--- src/rtl/bcd_time_counter.sv ---
// Parametrised BCD time-of-day counter: FIELDS two-digit BCD fields, up/down on tick,
// validated parallel load, top-field limit, countdown expire and alarm-match pulses.
module bcd_time_counter #(
  parameter int         FIELDS    = 2,
  parameter logic [7:0] TOP_LIMIT = 8'h59,
  parameter logic [7:0] SUB_LIMIT = 8'h59
) (
  input  logic                  clk,
  input  logic                  reset,
  input  logic                  tick,
  input  logic                  run,
  input  logic                  dir,
  input  logic                  stop_at_zero,
  input  logic                  load,
  input  logic [8*FIELDS-1:0]   load_value,
  input  logic [8*FIELDS-1:0]   alarm_time,
  input  logic                  alarm_en,
  output logic [8*FIELDS-1:0]   current_time,
  output logic                  wrap,
  output logic                  expired,
  output logic                  alarm_match,
  output logic                  load_err
);

  localparam int W = 8 * FIELDS;

  logic [W-1:0] up_val;
  logic [W-1:0] down_val;
  logic         up_wrap;
  logic         down_wrap;
  logic         load_ok;
  logic         at_zero;
  logic         carry;
  logic         borrow;
  logic [7:0]   fld;
  logic [7:0]   lim;

  always_comb begin
    up_val   = current_time;
    down_val = current_time;
    carry    = 1'b1;
    borrow   = 1'b1;
    load_ok  = 1'b1;
    fld      = 8'h00;
    lim      = 8'h00;
    at_zero  = (current_time == '0);

    // Up: ripple the carry through fields; a field at its limit rolls to 00.
    for (int i = 0; i < FIELDS; i++) begin
      fld = current_time[8*i +: 8];
      lim = (i == FIELDS - 1) ? TOP_LIMIT : SUB_LIMIT;
      if (carry) begin
        if (fld == lim) begin
          up_val[8*i +: 8] = 8'h00;
        end else begin
          carry = 1'b0;
          if (fld[3:0] == 4'd9) up_val[8*i +: 8] = {fld[7:4] + 4'd1, 4'd0};
          else                  up_val[8*i +: 8] = {fld[7:4], fld[3:0] + 4'd1};
        end
      end
    end

    // Down: ripple the borrow; a field at 00 reloads its limit.
    for (int i = 0; i < FIELDS; i++) begin
      fld = current_time[8*i +: 8];
      lim = (i == FIELDS - 1) ? TOP_LIMIT : SUB_LIMIT;
      if (borrow) begin
        if (fld == 8'h00) begin
          down_val[8*i +: 8] = lim;
        end else begin
          borrow = 1'b0;
          if (fld[3:0] == 4'd0) down_val[8*i +: 8] = {fld[7:4] - 4'd1, 4'd9};
          else                  down_val[8*i +: 8] = {fld[7:4], fld[3:0] - 4'd1};
        end
      end
    end

    // Nibbles are checked first, so a plain byte compare orders BCD correctly.
    for (int i = 0; i < FIELDS; i++) begin
      fld = load_value[8*i +: 8];
      lim = (i == FIELDS - 1) ? TOP_LIMIT : SUB_LIMIT;
      if (fld[3:0] > 4'd9 || fld[7:4] > 4'd9 || fld > lim) load_ok = 1'b0;
    end

    up_wrap   = carry;
    down_wrap = borrow;
  end

  always_ff @(posedge clk) begin
    if (reset) begin
      current_time <= '0;
      wrap         <= 1'b0;
      expired      <= 1'b0;
      alarm_match  <= 1'b0;
      load_err     <= 1'b0;
    end else begin
      wrap        <= 1'b0;
      expired     <= 1'b0;
      alarm_match <= 1'b0;
      load_err    <= 1'b0;
      if (load) begin
        if (load_ok) begin
          current_time <= load_value;
          alarm_match  <= alarm_en && (load_value == alarm_time);
        end else begin
          load_err <= 1'b1;
        end
      end else if (tick && run) begin
        if (!dir) begin
          current_time <= up_val;
          wrap         <= up_wrap;
          alarm_match  <= alarm_en && (up_val == alarm_time);
        end else if (!(stop_at_zero && at_zero)) begin
          current_time <= down_val;
          wrap         <= down_wrap;
          expired      <= stop_at_zero && (down_val == '0);
          alarm_match  <= alarm_en && (down_val == alarm_time);
        end
      end
    end
  end

endmodule
--- config.mk ---
export PLATFORM = asap7
export DESIGN_NAME = bcd_time_counter
export DESIGN_NICKNAME = d
export VERILOG_FILES = /design/src/rtl/bcd_time_counter.sv
export SDC_FILE = /design/constraint.sdc
export NUM_CORES = 1
export LEC_CHECK = 0
export ABC_AREA = 1
export BUFFER_PORTS_ARGS = -buffer_cell BUFx3_ASAP7_75t_R
export CAP_MARGIN = 25
export CORE_MARGIN = 0.75
export CORE_UTILIZATION = 30
export CORNER = TC
export DETAILED_ROUTE_END_ITERATION = 10
export GPL_ROUTABILITY_DRIVEN = 0
export GPL_TIMING_DRIVEN = 0
export PLACE_DENSITY = 0.58
export SLEW_MARGIN = 10
export SYNTH_ARGS = -nofsm -noshare
export SYNTH_HDL_FRONTEND = slang
export SYNTH_SLANG_ARGS = --single-unit
--- constraint.sdc ---
# times in ps, capacitances in fF
create_clock -name clk -period 335 [get_ports clk]
set_input_delay 33.5 -clock clk [delete_from_list [all_inputs] [get_ports clk]]
set_output_delay 33.5 -clock clk [all_outputs]
set_load 3 [all_outputs]
======== After elaboration in Yosys (flattened, before gate mapping) ========
Index checks and enable logic that the tools add are counted.
word-level totals
  bits of input ports ..................... 40
  bits in registers ....................... 20
operators by class
  muxes and demuxes ....................... 31
  reductions and logical operators ........ 21
  add/sub/neg operators ................... 8
  equal/unequal tests ..................... 9
  bitwise operators ....................... 3
  $lt $le $gt $ge ......................... 6
operators with widths
  cell                                                                      number
  16-bit 2-to-1 mux                                                         5
  8-bit 2-to-1 mux                                                          10
  16-bit == test                                                            3
  16-bit zero test                                                          2
  4-bit by 1-bit adder with 4-bit output (second input constant)            4
  8-bit by 7-bit == test with 1-bit output (second input constant)          2
  4-bit > comparator (second input constant)                                4
  8-bit by 7-bit > comparator with 1-bit output (second input constant)     2
  8-bit zero test                                                           2
  1-bit 2-to-1 mux                                                          16
  4-bit by 1-bit subtractor with 4-bit output (second input constant)       4
  4-bit == test (second input constant)                                     2
  4-bit zero test                                                           2
  1-bit logical AND                                                         6
  5-bit OR reduction                                                        1
  1-bit logical OR                                                          4
  3-bit inequality test (second input constant)                             1
  1-bit inverter                                                            3
  3-bit AND reduction                                                       1
  3-bit OR reduction                                                        1
  2-bit by 1-bit inequality test with 1-bit output (second input constant)  1
  2-bit nonzero test                                                        1
  2-bit OR reduction                                                        1

======== Longest topological paths before layout ========
Gate-level depths: netlist (run 1).
  word-level depth ........................ 10
  depth in mapped cells ................... 15
  gate-level depth less buffers ........... 14

======== Worst setup path before layout (run 1) ========
OpenSTA, ideal clock, no wires.
  path type ............................... flip-flop to flip-flop
  start point ............................. register current_time[2]
  end point ............................... register current_time[4]
  stages on the path, launching flop included .. 14
  library setup time ...................... 20.7 ps
  path slack .............................. -17.2 ps
  buffers on the path ..................... 2
  data arrival time ....................... 331.6 ps
  path through ............................ DFFHQNx1 -> BUFx6f -> NAND2x2 -> INVx3 -> NAND2x2 -> NOR2x2 -> NAND3x2 -> NOR3x2 -> NAND2x1 -> OA21x2 -> AOI21x1 -> BUFx6f -> AO21x1 -> AOI21x1
on the way
  cells in the longest elaborated chain, start to end .. 7
  elaborated cells between the ends (all ways) .. 16
  those cells by class .................... 3 x eq/ne; 8 x mux; 5 x reduce/logical
ends and longest elaborated chain
  element                 line  text
  start, declared         18    output logic [8*FIELDS-1:0] current_time,
  start signal, assigned  103   current_time <= load_value;
  start signal, assigned  110   current_time <= up_val;
  start signal, assigned  114   current_time <= down_val;
  4-bit zero test         72    if (fld[3:0] == 4'd0) down_val[8*i +: 8] = {fld[7:4] - 4'd1, 4'd9};
  8-bit 2-to-1 mux        72
  8-bit 2-to-1 mux        68    if (fld == 8'h00) begin
  16-bit 2-to-1 mux       113   end else if (!(stop_at_zero && at_zero)) begin
  16-bit 2-to-1 mux       109   if (!dir) begin
  16-bit 2-to-1 mux       108   end else if (tick && run) begin
  16-bit 2-to-1 mux       101   if (load) begin
Parallel ways exist; a longest one is shown, timed or not. The select of a mux whose other input is x is not followed.
A chain may end at the register's enable or synchronous reset.

======== Final worst setup path (run 1) ========
  start point ............................. register current_time[3]
  end point ............................... register current_time[8]
on the way
  cells in the longest elaborated chain, start to end .. 7
  elaborated cells between the ends (all ways) .. 14
  those cells by class .................... 2 x eq/ne; 8 x mux; 4 x reduce/logical
ends and longest elaborated chain
  element            line  text
  8-bit zero test    68
  1-bit 2-to-1 mux   68
  8-bit 2-to-1 mux   67    if (borrow) begin
  16-bit 2-to-1 mux  113
  16-bit 2-to-1 mux  109
  16-bit 2-to-1 mux  108
  16-bit 2-to-1 mux  101
Parallel ways exist; a longest one is shown, timed or not. The select of a mux whose other input is x is not followed.

==> results.py, run 1 <==
metrics = {
    "synthesis": {
        "yosys_register_bits": 20,
        "ys_types": 36,
        "synth_ff_type": "DFFHQNx1",
        "synth_most_common_cell": "INVx1",
        "yosys-top-cells-count": "INVx1, NAND2x1, NOR2x1",
        "netlist_area_um2": 52.6,
        "synth-async-reset-ratio_pct": 0,
        "synth.top_cell.area_share_pct": 11.3,
        "yosysTopAreaCell": "AOI21x1",
        "syn-num-nets": 533,
        "yosysSeqAreaShare_pct": 11.1,
        "synth_cells": 493,
        "yosys-top-cells-area": "AOI21x1, DFFHQNx1, NAND2x1",
        "syn_area_per_cell_um2": 0.107,
        "ys_warn_count": 1,
    },
    "clocking": {
        "cts_buffer_depth": 2,
        "clk_pin_slew_ps": 26,
        "clock_sinks": 20,
        "htreeDepth": 1,
        "cts_tree": "built",
        "holdBufCountCts": 0,
        "clock_latency_ps": 55,
        "cts_made_buffers": 3,
        "root_buffer": "BUFx4",
    },
    "pwr": {
        "ir_drop_v": 0.00168,
        "power_density_nw_per_um2": 5840,
        "p_leak_nw": 57.3,
    },
    "sta": {
        "worst_pin_slew_ps": 86.3,
        "fmax_mhz": 2970,
        "max-slew-margin-rel_pct": 73.0,
        "skew_ps": 2.78,
        "period_share_pct": 101,
        "final-setup-viol-count": 5,
        "final_max_slew_viol_count": 0,
        "finalHoldViolCount": 0,
        "period_needed_ps": 337,
        "fin_tns_setup_ps": -6.13,
        "grt_setup_unrepaired": "yes",
        "setup_slack_ps": -1.82,
    },
    "place": {
        "dp_hpwl_um": 1250,
        "io_buffer_count": 57,
    },
    "worst_setup_path": {
        "worst_ep_arrival_time_ps": 380,
        "cp_max_fo": 8,
        "cp_top_family": "simple AND/OR/NAND/NOR gates",
        "criticalPathCategory": "reg -> reg",
        "crit_path_cell_trace": "BUFx6f, NAND2x2, INVx3, NAND2x2, NOR2x2, NAND3x2, NOR3x2, NAND2x1, OA21x2, AOI21x1, BUFx6f, AO21x1, AOI21x1",
        "cp.required_ps": 378,
        "r2r_cells": 13,
        "crit_path_top_delay_cell": "DFFHQNx1",
        "setup.worst_path.end_class": "flip-flop",
        "worst-path-stages": 13,
        "worst-path-buf-inv": 3,
        "cp-start-kind": "flip-flop",
        "cp_slowest_stage_delay_ps": 56,
    },
    "global_route": {
        "grt_max_degree": 12,
        "grt_pass1_wl_um": 2280,
        "grt_overflow": 0,
        "grt_pass1_vias": 4357,
        "grt_usage_pct": 8.65,
    },
    "finish": {
        "fin_nets": 629,
        "syn_to_final_growth_pct": 24.0,
        "regArea_um2": 5.83,
        "drive_gt1_share_pct": 34.5,
        "final_core_util_pct": 38.1,
        "num-fill-cells": 856,
        "num_antenna_cells": 0,
        "multi_input_area_um2": 41.7,
    },
    "flow_run": {
        "cap_viol_max_count": 0,
    },
    "routing": {
        "wl_m2_um": 594,
        "avgViaCountPerCell": 6.91,
        "wire_per_inst_um": 2.24,
        "drt_wl_total_um": 1530,
        "wl_m4_um": 152,
        "ant_nets": 0,
        "dr.pass1.iters": 4,
        "drt_iter0_drc": 66,
        "drc": 0,
        "vias": 4727,
        "dr_wl_m3_um": 741,
    },
    "floorplanning": {
        "core_area_um2": 171,
        "dieArea_um2": 217,
        "initial_core_util_pct": 30.7,
        "die_h_um": 14.7,
        "rows": 48,
        "die_w_um": 14.7,
        "ios": 60,
    },
    "outcome": {
        "run_status": "finished with violations",
        "violations": "setup timing",
    },
    "worst_hold_path": {
        "hold_path_depth": 3,
        "hp-class": "in -> reg",
    },
}
-- logic make-up (layout without fill, tap and decap cells) --
group / after synthesis / after routing / share of synthesized area [%]
and+or+nand+nor: 187 / 187 / 37.3
AOI/OAI and AO/OA: 162 / 162 / 34.1
buffers and inverters: 103 / 198 / 11.2
xor gates and xnor gates: 21 / 21 / 6.40
DFF: 20 / 20 / 11.1
-- final cells by class --
class | instances | share of cell area [%]
Buffer | 28 | 4.04
Sequential cell | 20 | 8.94
Tap cell | 96 | 4.29
Inverter | 75 | 5.27
Clock buffer | 4 | 0.648
Multi-Input combinational cell | 370 | 63.9
Timing Repair Buffer | 91 | 12.9
-- power breakdown --
group	switching, W	internal [W]
Clock	0.0000263	0.0000218
Sequential	0.00000188	0.0000761
Combinational	0.000145	0.000110
-- tightest hold or removal path: stages --
cell	delay, ps
BUFx3	17
AOI22x1	12
AOI21x1	9
-- final timing paths --
check	from	end	slack (ps)
worst max-delay path	current_time[3]	current_time[8]	-2
worst min-delay path	load_value[12]	current_time[12]	2
worst max register to register	current_time[3]	current_time[8]	-2
worst min register to register	current_time[1]	current_time[1]	85
-- per-stage QoR --
| stage | hold WS (ps) | setup WS, ps | cells | instance area [um2] | total power, W |
|---|---|---|---|---|---|
| 6_report | 1.99 | -1.82 | 684 | 65.2 | 0.000381 |
| 5_1_grt | 1.21 | -15.7 | 684 | 65.2 | 0.000395 |
| 4_1_cts | 0.829 | -0.260 | 675 | 64.1 | 0.000376 |
| 3_5_place_dp | 63.9 | -56.5 | 646 | 60.5 | 0.000313 |
| 3_3_place_gp | 64.0 | -56.5 | 646 | 60.5 | 0.000312 |
| 2_1_floorplan | 40.9 | -17.2 | 493 | 52.7 | 0.000269 |
-- metal layers --
layer / track usage (%) / share of wire [%] / vias to the layer above
M7: 0 / 0 / -
M4: 1.69 / 9.9 / 48
M2: 20.5 / 39 / 2551
M6: 0 / 0 / 0
M5: 1.94 / 3.0 / 0
M3: 17.6 / 48 / 304
M1: - / - / 1824
-- timing repair --
item | CTS | global route
setup buffers | 24 | 9
gates cloned | 1 | 0
resized for setup | 16 | 4
pin swaps | 7 | 7
setup endpoints to repair | 18 | 15
endpoints found under the hold margin | 0 | 0
-- registers in the layout, indices dropped and copies added (netlist names) --
name and count:
alarm_match 1, current_time 16, expired 1, load_err 1
wrap 1
-- layout by cell type, fill, tap and decap left out, types with 4 or more instances in the layout --
cell	instances
AND2x2	9
AND3x1	11
AO21x1	48
AO22x1	12
AOI21x1	51
BUFx2	17
BUFx3	86
BUFx6f	15
DFFHQNx1	20
INVx1	66
INVx2	7
NAND2x1	51
NAND2x2	11
NAND3x1	16
NOR2x1	49
NOR2x2	9
NOR3x1	11
OA211x2	4
OA21x2	9
OAI21x1	26
OAI22x1	6
XOR2x2	21
Power figures use the tool's default switching activity.
==> inputs of run 2 (changes only) <==
--- a/config.mk
+++ b/config.mk
@@ -14,7 +14,7 @@
 export DETAILED_ROUTE_END_ITERATION = 10
 export GPL_ROUTABILITY_DRIVEN = 0
 export GPL_TIMING_DRIVEN = 0
-export PLACE_DENSITY = 0.58
+export PLACE_DENSITY = 0.5
 export SLEW_MARGIN = 10
 export SYNTH_ARGS = -nofsm -noshare
 export SYNTH_HDL_FRONTEND = slang
==> run 2 against run 1 <==
Compared with the run above: the run still ends with setup timing unresolved; register-to-register slack is essentially flat; maximum frequency shrank 0.15%; global-route usage grew 0.43 points; utilization grew 0.085 points; via count grew 1.4%; combinational power is essentially flat; critical path depth is the same; total power shrank 0.73%; count of clock-buffer cells in the layout shrank 1; largest power group unchanged.
==> results.py, run 2 (synthesized netlist as in run 1, its figures left out) <==
metrics = {
    "place": {
        "dp_hpwl_um": 1290,
        "place_ws_ps": -62.7,
        "place_area_um2": 60.5,
        "dpl.cell_count": 646,
        "io_buffer_count": 57,
    },
    "clocking": {
        "holdBufCountCts": 0,
        "htreeDepth": 1,
        "clock_latency_ps": 55,
        "root_buffer": "BUFx4",
        "clock_sinks": 20,
        "cts_tree": "built",
        "cts_buffer_depth": 2,
        "cts_made_buffers": 3,
        "clk_pin_slew_ps": 27,
    },
    "worst_setup_path": {
        "criticalPathCategory": "reg -> reg",
        "cp.required_ps": 378,
        "r2r_setup_slack_ps": -2,
        "worst_ep_arrival_time_ps": 381,
        "cp-start-kind": "flip-flop",
        "cp_max_fo": 5,
        "setup.worst_path.end_class": "flip-flop",
    },
    "routing": {
        "avgViaCountPerCell": 6.95,
        "drt_wl_total_um": 1600,
        "wire_per_inst_um": 2.33,
        "drt_iter0_drc": 72,
        "drc": 0,
        "ant_nets": 0,
        "vias": 4791,
        "dr.pass1.iters": 3,
    },
    "finish": {
        "finalInstanceArea_um2": 65.4,
        "layout_common_cells": "BUFx3, INVx1, NAND2x1",
        "final_common_cell": "BUFx3",
        "largest_reg_flops": 16,
        "num_antenna_cells": 0,
        "syn_to_final_growth_pct": 24.3,
        "drive_gt1_share_pct": 35.4,
        "top_register": "current_time",
        "fin_nets": 634,
        "regArea_um2": 5.83,
        "stdcell_count": 689,
        "multi_input_area_um2": 41.7,
        "num-fill-cells": 954,
    },
    "floorplanning": {
        "initial_core_util_pct": 30.7,
        "core_area_um2": 171,
        "die_w_um": 14.7,
        "die_h_um": 14.7,
        "rows": 48,
        "ios": 60,
        "dieArea_um2": 217,
    },
    "global_route": {
        "grt_max_degree": 13,
        "grt_pass1_wl_um": 2390,
        "grt_usage_pct": 9.08,
        "grt_pass1_vias": 4325,
        "grt_overflow": 0,
    },
    "sta": {
        "fmax_mhz": 2960,
        "grt_setup_unrepaired": "yes",
        "final-setup-viol-count": 8,
        "fin_tns_setup_ps": -10.3,
        "finalHoldViolCount": 0,
        "worst_pin_slew_ps": 79.1,
        "setup_slack_ps": -2.34,
        "period_needed_ps": 337,
        "max-slew-margin-rel_pct": 75.3,
        "final_max_slew_viol_count": 0,
        "whs_ps": 0.118,
        "period_share_pct": 101,
        "skew_ps": 2.75,
    },
    "pwr": {
        "ir_drop_v": 0.00167,
        "power_density_nw_per_um2": 5790,
        "p_leak_nw": 57.4,
    },
    "flow_run": {
        "cap_viol_max_count": 0,
    },
    "outcome": {
        "violations": "setup timing",
        "run_status": "finished with violations",
    },
    "worst_hold_path": {
        "hp-class": "in -> reg",
    },
}
[run 2: cell types whose count changed in the layout (fill, tap and decap cells not counted), moves of 2 or more]
cell and delta:
NOR2x1 -2, BUFx6f -6, NOR2x2 +2, BUFx3 +12, INVx3 +2
[run 2: power by group]
group / switching [W] / total (W) / internal (W) / leakage [nW]
clock network: 0.0000276 / 0.0000452 / 0.0000176 / 0.435
registers: 0.00000185 / 0.0000779 / 0.0000760 / 4.46
logic: 0.000147 / 0.000255 / 0.000109 / 52.5
[run 2: path summary, 6_finish.rpt]
| check | startpoint | end | cells past startpoint |
|---|---|---|---|
| min | load_value[4] | current_time[4] | 3 |
| min reg2reg | current_time[3] | current_time[3] | 3 |
| max | current_time[2] | current_time[10] | 13 |
| max reg2reg | current_time[2] | current_time[10] | 13 |
[run 2: timing repair]
| action | 4_1_cts | 5_1_grt |
|---|---|---|
| cloned | 1 | 0 |
| hold endpoints to repair | 0 | 0 |
| setup endpoints to repair | 18 | 17 |
| resized for setup | 15 | 9 |
| pin swaps | 9 | 11 |
| setup buffers | 20 | 18 |
[run 2: layout make-up]
type                            count  area share (%)
Sequential cell                    20            8.92
Multi-Input combinational cell    370            63.8
Clock inverter                      1           0.111
Buffer                             28            4.01
Tap cell                           96            4.28
Inverter                           75            5.31
Clock buffer                        3           0.468
Timing Repair Buffer               96            13.1
[run 2: worst max-delay path, cell delays in order (launching register included)]
cell      delay (ps)
DFFHQNx1          56
BUFx6f            24
NAND2x2           18
INVx3             12
NAND2x2           16
NOR2x2            18
NAND3x2           26
NOR3x2            17
NAND2x1           14
OA21x2            23
AOI21x1           24
BUFx3             34
AO21x1            25
AOI21x1           13
[run 2: metal layers]
metal  GRT usage, %  wire length [um]  up-vias
M7                0                 0        -
M6                0                 0        0
M5             1.88                41        0
M4            0.856               108       39
M3             18.4               769      279
M2             22.6               684     2639
M1                -                 -     1834
[run 2: stage by stage]
step | power, W | util (%)
final | 0.000379 | 38.1
after global routing | 0.000392 | 38.1
after CTS | 0.000370 | 37.0
after detailed placement | 0.000314 | 35.3
after global placement | 0.000314 | 35.3
after floorplan | 0.000269 | -
==> inputs of run 3 (changes only) <==
--- a/config.mk
+++ b/config.mk
@@ -19,3 +19,4 @@
 export SYNTH_ARGS = -nofsm -noshare
 export SYNTH_HDL_FRONTEND = slang
 export SYNTH_SLANG_ARGS = --single-unit
+export TNS_END_PERCENT = 50
==> run 3 against run 2 <==
Compared with the run above: the flow still finishes with violations (setup timing); die area unchanged; clock power decreased by 3%; cell count increased by 0.29%; global-route usage increased by 0.055 points; combinational power about the same; final area increased by 1.0%; total power decreased by 0.22%; critical path depth unchanged; maximum frequency about the same; register-to-register slack about the same; non-clock buffer count increased by 2; sequential share of layout area decreased by 0.089 points; critical path type unchanged; largest power group unchanged.
==> results.py, run 3 (synthesized netlist as in run 1, its figures left out) <==
metrics = {
    "worst_setup_path": {
        "criticalPathCategory": "reg -> reg",
        "cp.required_ps": 378,
        "r2r_setup_slack_ps": -2,
        "cp-start-kind": "flip-flop",
        "worst_ep_arrival_time_ps": 380,
        "r2r_cells": 13,
        "setup.worst_path.end_class": "flip-flop",
        "r2r-start": "current_time[1]",
        "regToRegEndpoint": "alarm_match",
        "cp_max_fo": 5,
    },
    "worst_hold_path": {
        "hold_path_depth": 3,
        "hp-class": "in -> reg",
        "min_to": "current_time[12]",
        "min_from": "load_value[12]",
    },
    "place": {
        "place_area_um2": 60.4,
        "dpl.cell_count": 646,
        "place_ws_ps": -59.4,
        "io_buffer_count": 57,
        "dp_hpwl_um": 1310,
    },
    "floorplanning": {
        "initial_core_util_pct": 30.7,
        "rows": 48,
        "ios": 60,
        "core_area_um2": 171,
        "die_w_um": 14.7,
        "die_h_um": 14.7,
        "dieArea_um2": 217,
    },
    "clocking": {
        "cts_buffer_depth": 2,
        "cts_made_buffers": 3,
        "clock_sinks": 20,
        "root_buffer": "BUFx4",
        "clock_latency_ps": 54,
        "clk_pin_slew_ps": 26,
        "cts_tree": "built",
        "htreeDepth": 1,
    },
    "sta": {
        "period_share_pct": 101,
        "fin_tns_setup_ps": -2.23,
        "skew_ps": 2.93,
        "grt_setup_unrepaired": "yes",
        "period_needed_ps": 337,
        "worst_pin_slew_ps": 83.4,
        "fmax_mhz": 2970,
        "final-setup-viol-count": 2,
        "max-slew-margin-rel_pct": 73.9,
        "finalHoldViolCount": 0,
        "final_max_slew_viol_count": 0,
        "setup_slack_ps": -2.13,
    },
    "global_route": {
        "grt_pass1_wl_um": 2390,
        "grt_overflow": 0,
        "grt_max_degree": 13,
        "grt_pass1_vias": 4359,
        "grt_usage_pct": 9.14,
    },
    "outcome": {
        "violations": "setup timing",
        "run_status": "finished with violations",
    },
    "routing": {
        "ant_nets": 0,
        "wire_per_inst_um": 2.34,
        "vias": 4692,
        "drc": 0,
        "drt_wl_total_um": 1620,
        "dr_wl_m3_um": 768,
        "wl_m2_um": 684,
        "avgViaCountPerCell": 6.79,
        "dr.pass1.iters": 4,
        "drt_iter0_drc": 82,
        "wl_m4_um": 115,
    },
    "pwr": {
        "ir_drop_v": 0.00154,
        "p_leak_nw": 59.2,
        "power_density_nw_per_um2": 5720,
    },
    "finish": {
        "top_register": "current_time",
        "layout_common_cells": "BUFx3, INVx1, NAND2x1, AOI21x1",
        "finalInstanceArea_um2": 66.0,
        "num_antenna_cells": 0,
        "final_common_cell": "BUFx3",
        "largest_reg_flops": 16,
        "syn_to_final_growth_pct": 25.5,
        "fin_nets": 636,
        "drive_gt1_share_pct": 35.5,
        "stdcell_count": 691,
    },
    "flow_run": {
        "cap_viol_max_count": 0,
    },
}
run 3: cell count changes in the layout (fill, tap and decap cells not counted), sizes merged:
cell and delta:
BUF +2
run 3: final cells by class:
class | count | area, um2
clock buffer | 3 | 0.306
multi-input combinational | 370 | 41.7
inverter | 75 | 3.47
sequential | 20 | 5.83
fill | 910 | 105
buffer | 28 | 2.77
tap | 96 | 2.80
clock inverter | 1 | 0.0729
timing repair buffer | 98 | 9.05
run 3: worst max-delay path by stage:
stage                     depth (start not counted)              end            start  slack [ps]
final                                            13      alarm_match  current_time[1]          -2
after floorplan                                  13  current_time[4]  current_time[2]         -17
after global placement                           13  current_time[8]  current_time[2]         -60
after CTS                                        13  current_time[4]  current_time[2]          -4
after detailed placement                         13  current_time[9]  current_time[2]         -59
after global routing                             15      alarm_match  current_time[0]         -16
run 3: critical path: stages (launching register included):
cell      delay [ps]
DFFHQNx1          56
BUFx6f            24
BUFx6f            19
NAND2x2           18
NOR2x2            22
NAND2x2           24
NOR2x1            26
AOI21x1           18
NOR2x1            19
XOR2x2            40
OAI21x1           13
NOR3x1            16
OAI21x1           12
AOI21x1           15
run 3: what timing repair did:
action	4_1_cts	5_1_grt
hold buffers	1	0
cloned	1	0
resized for setup	22	8
endpoints found under the hold margin	1	0
setup endpoints to repair	18	17
setup buffers	27	12
pin swaps	14	12
run 3: layer usage:
metal	part of all wire [%]	up-vias	track usage, %
M2	42	2534	21.7
M6	0	0	0
M1	-	1837	-
M3	48	275	18.6
M4	7.1	46	1.54
M5	2.8	0	2.19
M7	0	-	0
run 3: report_power, final:
part | total (W) | internal [W] | switching, W
Combinational | 0.000256 | 0.000110 | 0.000146
Clock | 0.0000438 | 0.0000176 | 0.0000262
Sequential | 0.0000780 | 0.0000761 | 0.00000192
run 3: stage by stage:
stage	utilization, %	power (W)	hold slack (ps)
global route	38.5	0.000391	1.04
finish	38.5	0.000378	2.40
global placement	35.2	0.000313	61.5
detailed placement	35.2	0.000313	61.6
CTS	37.8	0.000373	1.64
floorplan	-	0.000269	40.9
